===== config.mk =====
export PLATFORM = asap7
export DESIGN_NAME = vocoder_mixer
export DESIGN_NICKNAME = d
export VERILOG_FILES = /design/src/rtl/vocoder_mixer.sv
export SDC_FILE = /design/constraint.sdc
export NUM_CORES = 2
export LEC_CHECK = 0
export ABC_CLOCK_PERIOD_IN_PS = 2220
export BUFFER_PORTS_ARGS = -buffer_cell BUFx2_ASAP7_75t_R
export CAP_MARGIN = 20
export CORE_UTILIZATION = 29
export CORNER = BC
export CTS_CLUSTER_DIAMETER = 30
export CTS_CLUSTER_SIZE = 30
export DETAILED_ROUTE_END_ITERATION = 8
export GPL_TIMING_DRIVEN = 0
export PLACE_DENSITY_LB_ADDON = 0.15
export SYNTH_ARGS = -nofsm -noshare
export SYNTH_HDL_FRONTEND = slang
export SYNTH_SLANG_ARGS = --single-unit

===== constraint.sdc =====
# times in ps, capacitances in fF
create_clock -name clk_in -period 2220 [get_ports clk_in]
set_clock_uncertainty 20 [all_clocks]
set_input_delay 222 -clock clk_in [delete_from_list [all_inputs] [get_ports clk_in]]
set_output_delay 222 -clock clk_in [all_outputs]
set_load 3 [all_outputs]

===== src/rtl/vocoder_mixer.sv =====
// Vocoder mixer: snapshots one frame of per-band carrier and envelope samples,
// accumulates their Q-format products through a single shared multiplier (one
// band per clock), then outputs the saturated sum as one signed sample.
module vocoder_mixer #(
    parameter int NUM_BANDS = 9,
    parameter int WIDTH     = 32,
    parameter int FRAC_BITS = 16
) (
    input  logic                              clk_in,
    input  logic                              rst_in,
    input  logic                              valid_in,
    input  logic [NUM_BANDS-1:0][WIDTH-1:0]   carrier_in,
    input  logic [NUM_BANDS-1:0][WIDTH-1:0]   envelope_in,
    input  logic [NUM_BANDS-1:0]              band_en_in,
    output logic signed [WIDTH-1:0]           sample_out,
    output logic                              valid_out,
    output logic                              busy_out,
    output logic                              overrun_out
);

    localparam int PROD_W = 2 * WIDTH;
    localparam int TERM_W = PROD_W - FRAC_BITS;
    // Headroom of clog2(NUM_BANDS) bits means the running sum can never wrap.
    localparam int ACC_W  = TERM_W + $clog2(NUM_BANDS);
    localparam int IDX_W  = (NUM_BANDS > 1) ? $clog2(NUM_BANDS) : 1;

    typedef enum logic [1:0] {
        IDLE = 2'd0,
        MAC  = 2'd1,
        DONE = 2'd2
    } state_t;

    state_t                    r_state;
    state_t                    w_state_next;
    logic                      w_accept;
    logic                      w_last;

    // Frame snapshot; only ever read after it has been loaded, so never reset.
    logic [WIDTH-1:0]          r_carrier  [NUM_BANDS];
    logic [WIDTH-1:0]          r_envelope [NUM_BANDS];
    logic [NUM_BANDS-1:0]      r_band_en;

    logic [IDX_W-1:0]          r_k;
    logic signed [ACC_W-1:0]   r_acc;
    logic signed [WIDTH-1:0]   r_sample;
    logic                      r_valid;
    logic                      r_busy;
    logic                      r_overrun;

    logic signed [PROD_W-1:0]  w_prod;
    logic signed [PROD_W-1:0]  w_shift;
    logic signed [TERM_W-1:0]  w_term_trunc;
    logic signed [ACC_W-1:0]   w_term;
    logic signed [ACC_W-1:0]   w_acc_sum;
    logic [ACC_W-WIDTH:0]      w_hi;
    logic                      w_fits;
    logic signed [WIDTH-1:0]   w_sat;

    assign w_last = (r_k == IDX_W'(NUM_BANDS - 1));

    // State register.
    always_ff @(posedge clk_in) begin
        if (rst_in) begin
            r_state <= IDLE;
        end else begin
            r_state <= w_state_next;
        end
    end

    // Next-state logic; a new frame is only taken while fully idle.
    always_comb begin
        w_state_next = r_state;
        w_accept     = 1'b0;
        case (r_state)
            IDLE: begin
                if (valid_in) begin
                    w_accept     = 1'b1;
                    w_state_next = MAC;
                end
            end
            MAC: begin
                if (w_last) begin
                    w_state_next = DONE;
                end
            end
            DONE: begin
                w_state_next = IDLE;
            end
            default: begin
                w_state_next = IDLE;
            end
        endcase
    end

    // Capture the whole frame on acceptance so later input changes are irrelevant.
    always_ff @(posedge clk_in) begin
        if (w_accept) begin
            for (int i = 0; i < NUM_BANDS; i++) begin
                r_carrier[i]  <= carrier_in[i];
                r_envelope[i] <= envelope_in[i];
            end
            r_band_en <= band_en_in;
        end
    end

    // Shared multiplier: full-precision product, floor shift back to Q format,
    // then sign-extend to accumulator width. Disabled bands add zero.
    always_comb begin
        w_prod       = $signed(r_carrier[r_k]) * $signed(r_envelope[r_k]);
        w_shift      = w_prod >>> FRAC_BITS;
        w_term_trunc = w_shift[TERM_W-1:0];
        w_term       = r_band_en[r_k] ? ACC_W'(w_term_trunc) : '0;
        w_acc_sum    = r_acc + w_term;
    end

    // Clamp the final sum to the output range: it fits only if every bit above
    // the output sign bit matches that sign bit.
    always_comb begin
        w_hi   = w_acc_sum[ACC_W-1:WIDTH-1];
        w_fits = (&w_hi) | ~(|w_hi);
        if (w_fits) begin
            w_sat = w_acc_sum[WIDTH-1:0];
        end else if (w_acc_sum[ACC_W-1]) begin
            w_sat = {1'b1, {(WIDTH-1){1'b0}}};
        end else begin
            w_sat = {1'b0, {(WIDTH-1){1'b1}}};
        end
    end

    // Datapath and status flags. The result is registered on the last MAC
    // edge so it is presented during the DONE cycle.
    always_ff @(posedge clk_in) begin
        if (rst_in) begin
            r_k       <= '0;
            r_acc     <= '0;
            r_sample  <= '0;
            r_valid   <= 1'b0;
            r_busy    <= 1'b0;
            r_overrun <= 1'b0;
        end else begin
            r_valid   <= 1'b0;
            r_busy    <= (w_state_next != IDLE);
            r_overrun <= valid_in && (r_state != IDLE);
            if (w_accept) begin
                r_acc <= '0;
                r_k   <= '0;
            end else if (r_state == MAC) begin
                r_acc <= w_acc_sum;
                r_k   <= r_k + IDX_W'(1);
                if (w_last) begin
                    r_sample <= w_sat;
                    r_valid  <= 1'b1;
                end
            end
        end
    end

    assign sample_out  = r_sample;
    assign valid_out   = r_valid;
    assign busy_out    = r_busy;
    assign overrun_out = r_overrun;

endmodule


===== asap7_excerpts/config.mk =====
# Some lines of asap7/config.mk
# A value set with ?= is a default, which the design's own settings replace.
export DONT_USE_CELLS          = *x1p*_ASAP7* *xp*_ASAP7*
export DONT_USE_CELLS          += SDF* ICG*
export MIN_ROUTING_LAYER       ?= M2
export MIN_CLK_ROUTING_LAYER   ?= M4
export MAX_ROUTING_LAYER       ?= M7

===== asap7_excerpts/tech.lef =====
# Some lines of asap7/lef/asap7_tech_1x_201209.lef
LAYER M1
  TYPE ROUTING ;
  DIRECTION VERTICAL ;
  PITCH 0.036 ;
  WIDTH 0.018 ;
END M1
LAYER M2
  TYPE ROUTING ;
  DIRECTION HORIZONTAL ;
  WIDTH 0.018 ;
  PITCH 0.045 0.036 ;
END M2
LAYER M3
  TYPE ROUTING ;
  DIRECTION VERTICAL ;
  PITCH 0.036 ;
  WIDTH 0.018 ;
END M3
LAYER M4
  TYPE ROUTING ;
  DIRECTION HORIZONTAL ;
  PITCH 0.048 ;
  WIDTH 0.024 ;
END M4
LAYER M5
  TYPE ROUTING ;
  DIRECTION VERTICAL ;
  PITCH 0.048 ;
  WIDTH 0.024 ;
END M5
LAYER M6
  TYPE ROUTING ;
  DIRECTION HORIZONTAL ;
  PITCH 0.064 ;
  WIDTH 0.032 ;
END M6
LAYER M7
  TYPE ROUTING ;
  DIRECTION VERTICAL ;
  PITCH 0.064 ;
  WIDTH 0.032 ;
  TYPE ROUTING ;
  DIRECTION VERTICAL ;
END M7
# Some lines of asap7/lef/asap7sc7p5t_28_R_1x_220121a.lef
SITE asap7sc7p5t
  CLASS CORE ;
  SIZE 0.054 BY 0.270 ;
END asap7sc7p5t

===== asap7_excerpts/setRC.tcl =====
# Some lines of asap7/setRC.tcl
# Resistance in kohm and capacitance in fF, per um of wire. Final timing uses extracted values instead.
set_layer_rc -layer M2 -resistance 4.62311E-02 -capacitance 1.84542E-01
set_layer_rc -layer M3 -resistance 3.63251E-02 -capacitance 1.53955E-01
set_layer_rc -layer M4 -resistance 2.03083E-02 -capacitance 1.89434E-01
set_layer_rc -layer M5 -resistance 1.93005E-02 -capacitance 1.71593E-01
set_layer_rc -layer M6 -resistance 1.18619E-02 -capacitance 1.76146E-01
set_layer_rc -layer M7 -resistance 1.25311E-02 -capacitance 1.47030E-01
set_wire_rc -signal -resistance 3.23151E-02 -capacitance 1.73323E-01
set_wire_rc -clock -resistance 5.13971E-02 -capacitance 1.44549E-01

===== asap7_excerpts/cells.lib =====
/* Parts of the Liberty data used for synthesis and timing (excerpt, values as in the source).
   Cells: for some kinds of gate, the type with the most instances after synthesis. Some cells of
   the worst setup path after synthesis are included. Delay tables are given for some arcs of that
   path, cut to the rows and columns near its slews and loads. Further tables are examples, with
   their first few index points only. Units and nominal conditions, the same in each file, are given
   once. Everything else is left out. */
/* asap7/lib/NLDM/asap7sc7p5t_AO_RVT_FF_nldm_211120.lib.gz */
library (asap7sc7p5t_AO_RVT_FF_nldm_211120) {
  delay_model : table_lookup;
  capacitive_load_unit (1,ff);
  leakage_power_unit : "1pW";
  time_unit : "1ps";
  voltage_unit : "1V";
  nom_temperature : 0;
  nom_voltage : 0.77;
  operating_conditions (PVT_0P77V_0C) {
    process : 1;
    temperature : 0;
    voltage : 0.77;
  }
  lu_table_template (delay_template_7x7_x1) {
    variable_1 : input_net_transition;
    variable_2 : total_output_net_capacitance;
  }
  cell (AO31x2_ASAP7_75t_R) {
    area : 0.23328;
    pin (Y) {
      direction : output;
      function : "(A1 * A2 * A3) + (B)";
      timing () {
        related_pin : "A1";
        timing_sense : positive_unate;
        timing_type : combinational;
        cell_rise (delay_template_7x7_x1) {
          index_1 ("10, 20, 40");
          index_2 ("1.44, 2.88, 5.76");
          values ( \
            "16.7614, 19.3147, 23.635", \
            "19.2428, 21.7983, 26.1826", \
            "22.7915, 25.3844, 29.8431" \
          );
        }
      }
    }
    pin (A1) {
      direction : input;
      capacitance : 1.23661;
      rise_capacitance : 1.22024;
      fall_capacitance : 1.23661;
    }
    pin (A2) {
      direction : input;
      capacitance : 1.15767;
      rise_capacitance : 1.15767;
      fall_capacitance : 1.15603;
    }
    pin (A3) {
      direction : input;
      capacitance : 1.1476;
      rise_capacitance : 1.1476;
      fall_capacitance : 1.14603;
    }
    pin (B) {
      direction : input;
      capacitance : 0.995971;
      rise_capacitance : 0.995971;
      fall_capacitance : 0.99529;
    }
  }
}
/* asap7/lib/NLDM/asap7sc7p5t_INVBUF_RVT_FF_nldm_220122.lib.gz */
library (asap7sc7p5t_INVBUF_RVT_FF_nldm_211120) {
  lu_table_template (delay_template_7x7_x1) {
    variable_1 : input_net_transition;
    variable_2 : total_output_net_capacitance;
  }
  cell (BUFx3_ASAP7_75t_R) {
    area : 0.08748;
    pin (Y) {
      direction : output;
      function : "A";
      timing () {
        related_pin : "A";
        timing_sense : positive_unate;
        timing_type : combinational;
        cell_rise (delay_template_7x7_x1) {
          index_1 ("10, 20, 40");
          index_2 ("2.88, 5.76, 11.52, 23.04");
          values ( \
            "14.7776, 17.6644, 22.9715, 33.2555", \
            "17.495, 20.3944, 25.6585, 35.9459", \
            "21.1285, 24.0605, 29.4169, 39.6587" \
          );
        }
      }
    }
    pin (A) {
      direction : input;
      capacitance : 0.693513;
      rise_capacitance : 0.693366;
      fall_capacitance : 0.693513;
    }
  }
  cell (INVx1_ASAP7_75t_R) {
    area : 0.04374;
    leakage_power () {
      value : 32.6162;
    }
    pin (Y) {
      direction : output;
      function : "!A";
    }
    pin (A) {
      direction : input;
      capacitance : 0.683716;
      rise_capacitance : 0.683678;
      fall_capacitance : 0.683716;
    }
  }
}
/* asap7/lib/NLDM/asap7sc7p5t_OA_RVT_FF_nldm_211120.lib.gz */
library (asap7sc7p5t_OA_RVT_FF_nldm_211120) {
  lu_table_template (delay_template_7x7_x1) {
    variable_1 : input_net_transition;
    variable_2 : total_output_net_capacitance;
  }
  cell (OA21x2_ASAP7_75t_R) {
    area : 0.10206;
    pin (Y) {
      direction : output;
      function : "(A1 * B) + (A2 * B)";
      timing () {
        related_pin : "A1";
        timing_sense : positive_unate;
        timing_type : combinational;
        cell_rise (delay_template_7x7_x1) {
          index_1 ("20, 40");
          index_2 ("1.44, 2.88, 5.76");
          values ( \
            "20.0816, 22.6091, 26.9702", \
            "24.225, 26.8158, 31.2289" \
          );
        }
      }
    }
    pin (A1) {
      direction : input;
      capacitance : 0.618357;
      rise_capacitance : 0.61012;
      fall_capacitance : 0.618357;
    }
    pin (A2) {
      direction : input;
      capacitance : 0.64849;
      rise_capacitance : 0.64849;
      fall_capacitance : 0.648421;
    }
    pin (B) {
      direction : input;
      capacitance : 0.636321;
      rise_capacitance : 0.636321;
      fall_capacitance : 0.629252;
    }
  }
}
/* asap7/lib/NLDM/asap7sc7p5t_SIMPLE_RVT_FF_nldm_211120.lib.gz */
library (asap7sc7p5t_SIMPLE_RVT_FF_nldm_250407) {
  lu_table_template (delay_template_7x7) {
    variable_1 : input_net_transition;
    variable_2 : total_output_net_capacitance;
  }
  power_lut_template (power_template_7x7) {
    variable_1 : input_transition_time;
    variable_2 : total_output_net_capacitance;
  }
  cell (AND2x2_ASAP7_75t_R) {
    area : 0.08748;
    cell_leakage_power : 91.3895;
    leakage_power () {
      value : 91.3895;
    }
    pin (Y) {
      direction : output;
      function : "(A * B)";
      internal_power () {
        related_pin : "B";
        rise_power (power_template_7x7) {
          index_1 ("5, 10");
          index_2 ("1.44, 2.88");
          values ( \
            "0.577474, 0.596758", \
            "0.568742, 0.585598" \
          );
        }
      }
    }
    pin (A) {
      direction : input;
      capacitance : 0.565527;
      rise_capacitance : 0.565527;
      fall_capacitance : 0.554236;
    }
    pin (B) {
      direction : input;
      capacitance : 0.577011;
      rise_capacitance : 0.576139;
      fall_capacitance : 0.577011;
    }
  }
  cell (AND4x1_ASAP7_75t_R) {
    area : 0.10206;
    pin (Y) {
      direction : output;
      function : "(A * B * C * D)";
      timing () {
        related_pin : "C";
        timing_sense : positive_unate;
        timing_type : combinational;
        cell_rise (delay_template_7x7) {
          index_1 ("5, 10, 20, 40");
          index_2 ("1.44, 2.88");
          values ( \
            "24.1138, 28.9572", \
            "24.868, 29.7015", \
            "26.2972, 31.1271", \
            "28.5882, 33.5261" \
          );
        }
      }
    }
    pin (A) {
      direction : input;
      capacitance : 0.65759;
      rise_capacitance : 0.656388;
      fall_capacitance : 0.65759;
    }
    pin (B) {
      direction : input;
      capacitance : 0.613859;
      rise_capacitance : 0.613859;
      fall_capacitance : 0.603316;
    }
    pin (C) {
      direction : input;
      capacitance : 0.612111;
      rise_capacitance : 0.612111;
      fall_capacitance : 0.600632;
    }
    pin (D) {
      direction : input;
      capacitance : 0.630056;
      rise_capacitance : 0.630056;
      fall_capacitance : 0.617848;
    }
  }
  cell (AND5x2_ASAP7_75t_R) {
    area : 0.2916;
    pin (Y) {
      direction : output;
      function : "(A * B * C * D * E)";
      timing () {
        related_pin : "D";
        timing_sense : positive_unate;
        timing_type : combinational;
        cell_rise (delay_template_7x7) {
          index_1 ("10, 20");
          index_2 ("5.76, 11.52, 23.04");
          values ( \
            "36.7205, 45.7916, 61.9749", \
            "38.3119, 47.3859, 63.571" \
          );
        }
      }
    }
    pin (A) {
      direction : input;
      capacitance : 1.08663;
      rise_capacitance : 1.08328;
      fall_capacitance : 1.08663;
    }
    pin (B) {
      direction : input;
      capacitance : 1.0386;
      rise_capacitance : 1.0386;
      fall_capacitance : 1.00759;
    }
    pin (C) {
      direction : input;
      capacitance : 1.07039;
      rise_capacitance : 1.07039;
      fall_capacitance : 1.03911;
    }
    pin (D) {
      direction : input;
      capacitance : 1.03709;
      rise_capacitance : 1.03709;
      fall_capacitance : 1.00225;
    }
    pin (E) {
      direction : input;
      capacitance : 1.02537;
      rise_capacitance : 1.02537;
      fall_capacitance : 0.990492;
    }
  }
  cell (FAx1_ASAP7_75t_R) {
    area : 0.20412;
    cell_leakage_power : 145.43;
    leakage_power () {
      value : 145.43;
    }
    pin (CON) {
      direction : output;
      function : "(!A * !B) + (!A * !CI) + (!B * !CI)";
      internal_power () {
        related_pin : "CI";
        rise_power (power_template_7x7) {
          index_1 ("5, 10");
          index_2 ("0.72, 1.44");
          values ( \
            "0.563796, 0.567679", \
            "0.555499, 0.561588" \
          );
        }
      }
    }
    pin (SN) {
      direction : output;
      function : "(A * B * !CI) + (A * !B * CI) + (!A * B * CI) + (!A * !B * !CI)";
    }
    pin (A) {
      direction : input;
      capacitance : 2.04328;
      rise_capacitance : 2.04328;
      fall_capacitance : 2.0414;
    }
    pin (B) {
      direction : input;
      capacitance : 2.24198;
      rise_capacitance : 2.23871;
      fall_capacitance : 2.24198;
    }
    pin (CI) {
      direction : input;
      capacitance : 1.65129;
      rise_capacitance : 1.64904;
      fall_capacitance : 1.65129;
    }
  }
  cell (OR3x2_ASAP7_75t_R) {
    area : 0.10206;
    pin (Y) {
      direction : output;
      function : "(A) + (B) + (C)";
      timing () {
        related_pin : "C";
        timing_sense : positive_unate;
        timing_type : combinational;
        cell_rise (delay_template_7x7) {
          index_1 ("5, 10, 20");
          index_2 ("1.44, 2.88");
          values ( \
            "12.4808, 14.7455", \
            "14.0568, 16.3105", \
            "16.7961, 19.055" \
          );
        }
      }
    }
    pin (A) {
      direction : input;
      capacitance : 0.654571;
      rise_capacitance : 0.654571;
      fall_capacitance : 0.653536;
    }
    pin (B) {
      direction : input;
      capacitance : 0.613134;
      rise_capacitance : 0.601292;
      fall_capacitance : 0.613134;
    }
    pin (C) {
      direction : input;
      capacitance : 0.643408;
      rise_capacitance : 0.630368;
      fall_capacitance : 0.643408;
    }
  }
}
/* asap7/lib/NLDM/asap7sc7p5t_SEQ_RVT_FF_nldm_220123.lib */
library (asap7sc7p5t_SEQ_RVT_FF_nldm_220123) {
  lu_table_template (delay_template_7x7) {
    variable_1 : input_net_transition;
    variable_2 : total_output_net_capacitance;
  }
  cell (DFFHQNx1_ASAP7_75t_R) {
    area : 0.2916;
    pin (QN) {
      direction : output;
      function : "IQN";
      timing () {
        related_pin : "CLK";
        timing_sense : non_unate;
        timing_type : rising_edge;
        cell_rise (delay_template_7x7) {
          index_1 ("5, 10, 20");
          index_2 ("1.44, 2.88, 5.76");
          values ( \
            "37.0862, 42.5329, 51.6495", \
            "38.6193, 44.0722, 53.2093", \
            "41.225, 46.6707, 55.7888" \
          );
        }
      }
    }
    pin (CLK) {
      direction : input;
      capacitance : 0.52201;
      rise_capacitance : 0.517449;
      fall_capacitance : 0.52201;
    }
    pin (D) {
      direction : input;
      capacitance : 0.62135;
      rise_capacitance : 0.62135;
      fall_capacitance : 0.619256;
    }
    ff (IQN,IQNN) {
      clocked_on : "CLK";
      next_state : "!D";
    }
  }
}

**The excerpt's cells in the synthesized netlist**

Instances and area:

| library cell | count | area (µm²) |
|---|---|---|
| INVx1 | 2103 | 91.985 |
| AND2x2 | 1118 | 97.803 |
| FAx1 | 1017 | 207.590 |
| DFFHQNx1 | 682 | 198.871 |
| OA21x2 | 114 | 11.635 |
| AND4x1 | 51 | 5.205 |
| AO31x2 | 17 | 3.966 |
| BUFx3 | 15 | 1.312 |
| AND5x2 | 3 | 0.875 |
| OR3x2 | 2 | 0.204 |
| types not in the excerpt (43) | 4271 | 434.397 |
| total | 9393 | 1053.842 |

**Worst setup path after synthesis, arc by arc**

Ideal clock, no wire load.

- Path type: reg-to-reg
- Launch clock arrival: 0.0 ps

Arc by arc:

| library cell | arc | edges | slew at the input (ps) | load capacitance (fF) | arc delay (ps) | output arrival (ps) |
|---|---|---|---|---|---|---|
| DFFHQNx1 | CLK->QN | rise->rise | 0.0 | 3.40 | 42.6 | 42.6 |
| BUFx3 | A->Y | rise->rise | 28.8 | 6.26 | 22.5 | 65.1 |
| BUFx4f | A->Y | rise->rise | 16.1 | 6.86 | 18.6 | 83.7 |
| BUFx3 | A->Y | rise->rise | 13.6 | 5.71 | 18.6 | 102.3 |
| BUFx2 | A->Y | rise->rise | 14.6 | 9.02 | 26.4 | 128.7 |
| BUFx2 | A->Y | rise->rise | 29.6 | 9.27 | 30.1 | 158.8 |
| BUFx2 | A->Y | rise->rise | 30.6 | 6.73 | 26.8 | 185.6 |
| BUFx2 | A->Y | rise->rise | 23.2 | 7.75 | 26.8 | 212.4 |
| BUFx2 | A->Y | rise->rise | 26.0 | 6.24 | 25.3 | 237.7 |
| BUFx2 | A->Y | rise->rise | 21.7 | 7.75 | 26.5 | 264.2 |
| BUFx2 | A->Y | rise->rise | 26.0 | 5.71 | 24.6 | 288.7 |
| BUFx2 | A->Y | rise->rise | 20.2 | 7.77 | 26.2 | 315.0 |
| [... 33 more ...] | n/a | n/a | n/a | n/a | n/a | n/a |
| AO31x2 | A1->Y | rise->rise | 23.1 | 1.17 | 19.3 | 1168.9 |
| AO21x2 | A2->Y | rise->rise | 9.0 | 2.35 | 17.9 | 1186.8 |
| AND4x2 | A->Y | rise->rise | 11.3 | 3.44 | 29.7 | 1216.4 |
| OA211x2 | A1->Y | rise->rise | 18.2 | 1.14 | 22.4 | 1238.9 |
| OA211x2 | A2->Y | rise->rise | 9.4 | 3.75 | 24.3 | 1263.1 |
| OR3x2 | C->Y | rise->rise | 17.1 | 2.76 | 18.1 | 1281.2 |
| AND5x2 | D->Y | rise->rise | 11.3 | 0.56 | 28.7 | 1309.9 |
| AND5x1 | E->Y | rise->rise | 9.9 | 0.61 | 29.7 | 1339.6 |
| AND4x1 | C->Y | rise->rise | 11.7 | 2.88 | 29.9 | 1369.5 |
| OA21x2 | A1->Y | rise->rise | 23.0 | 5.59 | 27.3 | 1396.9 |
| BUFx6f | A->Y | rise->rise | 20.9 | 4.87 | 16.6 | 1413.5 |
| AO221x2 | A2->Y | rise->rise | 8.6 | 0.62 | 22.8 | 1436.3 |

- Arrival: 1436.3 ps
- Data required time: 2184.7 ps
- Setup slack: 748.5 ps

==> results.txt <==
At the worst endpoint, the required time is 2271 ps. Synthesis produced 9,393 cells. The die extent in y works out to 62.3 µm. The worst register-to-register path has a setup slack of 461 ps. Ranked by total cell area, the synthesized netlist is headed by FAx1_ASAP7_75t_R, DFFHQNx1_ASAP7_75t_R, AND2x2_ASAP7_75t_R.

Row generation in the floorplan step produced 222 rows. The cell type with the largest total area after synthesis was FAx1_ASAP7_75t_R. Along the worst path, the maximum fanout reaches 10. For this block, wires on M2 add up to 15,500 µm. The total area inside the core boundary comes to 3610 µm². Setup repair after global routing left no endpoint under its margin. Number of warning messages in the yosys log: 15.

For this run, the leading register cell type out of synthesis is DFFHQNx1_ASAP7_75t_R. Endpoint of the worst register-to-register path: sample_out[24]$_SDFFE_PP0P_. The most common cell type on the critical path is BUFx2_ASAP7_75t_R. The logs give 0.645 for the routability congestion estimate and 83,936 for the via count. The most critical setup path has its endpoint at sample_out[24]$_SDFFE_PP0P_. The tools report the estimated wirelength of the detail-placed design as 34,200 µm. The min-delay analysis places its worst path in the category reg -> reg. The slowest cell on the critical path was FAx1_ASAP7_75t_R. Averaged over all synthesized cells, the footprint is 0.112 µm².

TritonCTS built the clock tree. Final hold violation count: 0. The share of the Yosys chip area taken by registers is 18.9%.

The floorplan step set the die width to 62.3 µm. Clock tree synthesis inserted a total of 27 buffers. Once detail routing completed, the nets flagged for antenna violations numbered 0. Counting cells, the worst reg-to-reg path comes to 56. Entering global routing, the biggest net connects 31 pins.

The first global-routing pass estimated 54,600 µm of wire. The tools report the final setup violation count as 0. The final cycle utilization of the critical path is 79.2%, and the share of post-route cells with drive strength above 1 is 34.9%.

In this run the tightest slew margin relative to its limit is 51.6%. Dividing the detail-routed wire length by the instance count gives 3.74 µm. The number of buffers added for setup after CTS was 0; the die outline area was 3880 µm². Port buffering added 622 buffers. The flip-flop and latch count after synthesis was 682. At the pin with the least slew margin, the transition time is 155 ps. Counting along the longest clock path gives a buffer depth of 3. The layout overhead on the synthesized area was 7.39%.

The first detailed-routing pass ran for 5 iterations. The type of element launching the critical path is a register. The run gives 1810 ps as the endpoint arrival time on the critical path. Clock latency on the worst-skew pair, taken at its later pin, is 100 ps.

The most used standard cell by instance count after synthesis was INVx1_ASAP7_75t_R. The stage delay of the slowest cell on the critical path was 108 ps; the clock-pin transition on the worst setup and hold timing paths was 21 ps. After the first detailed-routing iteration, the DRC count stood at 1,843. 0 antenna diodes ended up in the layout. Post-cts gate resize count: 0. Top-level I/O count: 623.

For this design, the CTS-stage hold fixing added 0 buffers. The tools report the count of pins over their slew limit as 0. For the total number of H-tree levels, the log shows 1. The share of flip-flops with an asynchronous set or reset after synthesis works out to 0%. Counting instances in the post-synthesis netlist gives the leading cell types as INVx1_ASAP7_75t_R, AND2x2_ASAP7_75t_R, FAx1_ASAP7_75t_R, AO21x1_ASAP7_75t_R, NAND2x1_ASAP7_75t_R. The buffer cell driving the clock tree root is BUFx16f_ASAP7_75t_R. For the number of global-route vias before repair, the log shows 74,508. The run gives 11,651 as the layout net count. Overall routed net length: 40,000 µm. The number of maximum-capacitance constraint violations came out at 0. Global routing consumed, over all layers together, 12.1% of the routing resources. For this run, design rule violations remaining after detail routing come to 0. The minimum clock period is 1759 ps. The setup path with the least slack is of type reg -> reg. In this run the cell area of the synthesized design comes to 1050 µm².

The run finished with clean final reports. Static timing analysis puts the maximum clock frequency at 568 MHz. The starting utilization of the core area came out at 29.2%.

Total overflow reported by the global router: 0. Adding up every negative setup slack in the final design gives 0 ps. Count of distinct cell types in the synthesized netlist: 53. The via density per instance was 7.83; the M4 wire length was 4670 µm. The area share of the leading cell type in the synthesized netlist was 19.7%. The tools report the capturing element type of the critical path as a register. Counting every net in the synthesized netlist gives 10,998. The clock sink total was 682; the routed wire length on M3 was 18,800 µm.
state kept, by name, indices dropped and copies added (netlist names), named ones only:
name / flops
r_carrier: 288
r_envelope: 288
r_acc: 52
sample_out: 32
r_band_en: 9
r_k: 4
r_state: 2
busy_out: 1
overrun_out: 1
valid_out: 1
cell families after synthesis:
family | count (synthesis) | synth area share, %
and+or+nand+nor | 2906 | 24.7
buffers and inverters | 2653 | 12.6
AOI/OAI and AO/OA | 1615 | 16.6
adders and majority gates | 1141 | 21.2
xor gates and xnor gates | 396 | 6.03
DFF | 682 | 18.9
cells in the final DEF, fill, tap and decap left out, types with 47 or more instances in the layout:
master                count
BUFx2_ASAP7_75t_R      1151
DFFHQNx1_ASAP7_75t_R    682
OR2x2_ASAP7_75t_R       100
INVx1_ASAP7_75t_R      2103
AND2x2_ASAP7_75t_R     1118
OA21x2_ASAP7_75t_R      114
AO21x1_ASAP7_75t_R      771
OA211x2_ASAP7_75t_R     355
AOI21x1_ASAP7_75t_R      47
AO32x1_ASAP7_75t_R       74
AND4x1_ASAP7_75t_R       51
OR3x1_ASAP7_75t_R       220
FAx1_ASAP7_75t_R       1017
AND3x1_ASAP7_75t_R      150
XNOR2x2_ASAP7_75t_R     238
NOR2x1_ASAP7_75t_R      408
NAND2x1_ASAP7_75t_R     750
OAI21x1_ASAP7_75t_R      85
MAJx2_ASAP7_75t_R       124
XOR2x2_ASAP7_75t_R      155
cell type report:
type | count | area, µm²
multi-input combinational | 6058 | 722
fill | 18066 | 2480
sequential | 682 | 199
clock buffer | 29 | 11.8
tap | 668 | 19.5
inverter | 2103 | 92.0
clock inverter | 3 | 0.802
timing repair buffer | 624 | 45.9
buffer | 550 | 40.9
stage by stage:
| step | instances | setup WS (ps) | util [%] | hold WS, ps | area (µm²) |
|---|---|---|---|---|---|
| 2_1_floorplan | 9393 | 748 | - | 23.1 | 1050 |
| 5_1_grt | 10717 | 391 | 31.4 | 24.9 | 1130 |
| 3_3_place_gp | 10683 | 479 | 31.0 | 24.1 | 1120 |
| 4_1_cts | 10717 | 455 | 31.4 | 24.8 | 1130 |
| 6_report | 10717 | 461 | 31.4 | 24.7 | 1130 |
| 3_5_place_dp | 10685 | 471 | 31.0 | 24.1 | 1120 |
metal layers:
| layer | up-vias | GRT usage [%] | part of all wire, % |
|---|---|---|---|
| M1 | 27966 | - | - |
| M2 | 49520 | 28.1 | 39 |
| M3 | 5805 | 23.9 | 47 |
| M4 | 588 | 4.71 | 12 |
| M5 | 44 | 1.81 | 2.4 |
| M6 | 13 | 0.328 | 0.33 |
| M7 | - | 0.150 | 0.17 |
worst max-delay path: cells and delay by family (launching register included):
family | cells | cell delay [ps]
adder cells (fa/ha/maj) | 7 | 296
AO/OA/AOI/OAI | 11 | 272
XOR/XNOR | 4 | 147
flip-flops | 1 | 54
AND/OR/NAND/NOR | 12 | 309
buffers and inverters | 22 | 566
worst min path at each step:
| stage | start | endpoint | slack [ps] | cells after the start |
|---|---|---|---|---|
| 2_1_floorplan | r_carrier[8][10]$_DFFE_PP_ | r_carrier[8][10]$_DFFE_PP_ | 23 | 2 |
| 3_5_place_dp | r_envelope[8][23]$_DFFE_PP_ | r_envelope[8][23]$_DFFE_PP_ | 24 | 2 |
| 3_3_place_gp | r_envelope[8][16]$_DFFE_PP_ | r_envelope[8][16]$_DFFE_PP_ | 24 | 2 |
| 5_1_grt | r_envelope[8][13]$_DFFE_PP_ | r_envelope[8][13]$_DFFE_PP_ | 25 | 2 |
| 6_report | r_carrier[8][24]$_DFFE_PP_ | r_carrier[8][24]$_DFFE_PP_ | 25 | 2 |
| 4_1_cts | r_envelope[8][13]$_DFFE_PP_ | r_envelope[8][13]$_DFFE_PP_ | 25 | 2 |
Power is not shown: default switching activity piles up to over one toggle a cycle in this logic, so the estimate is an artifact.
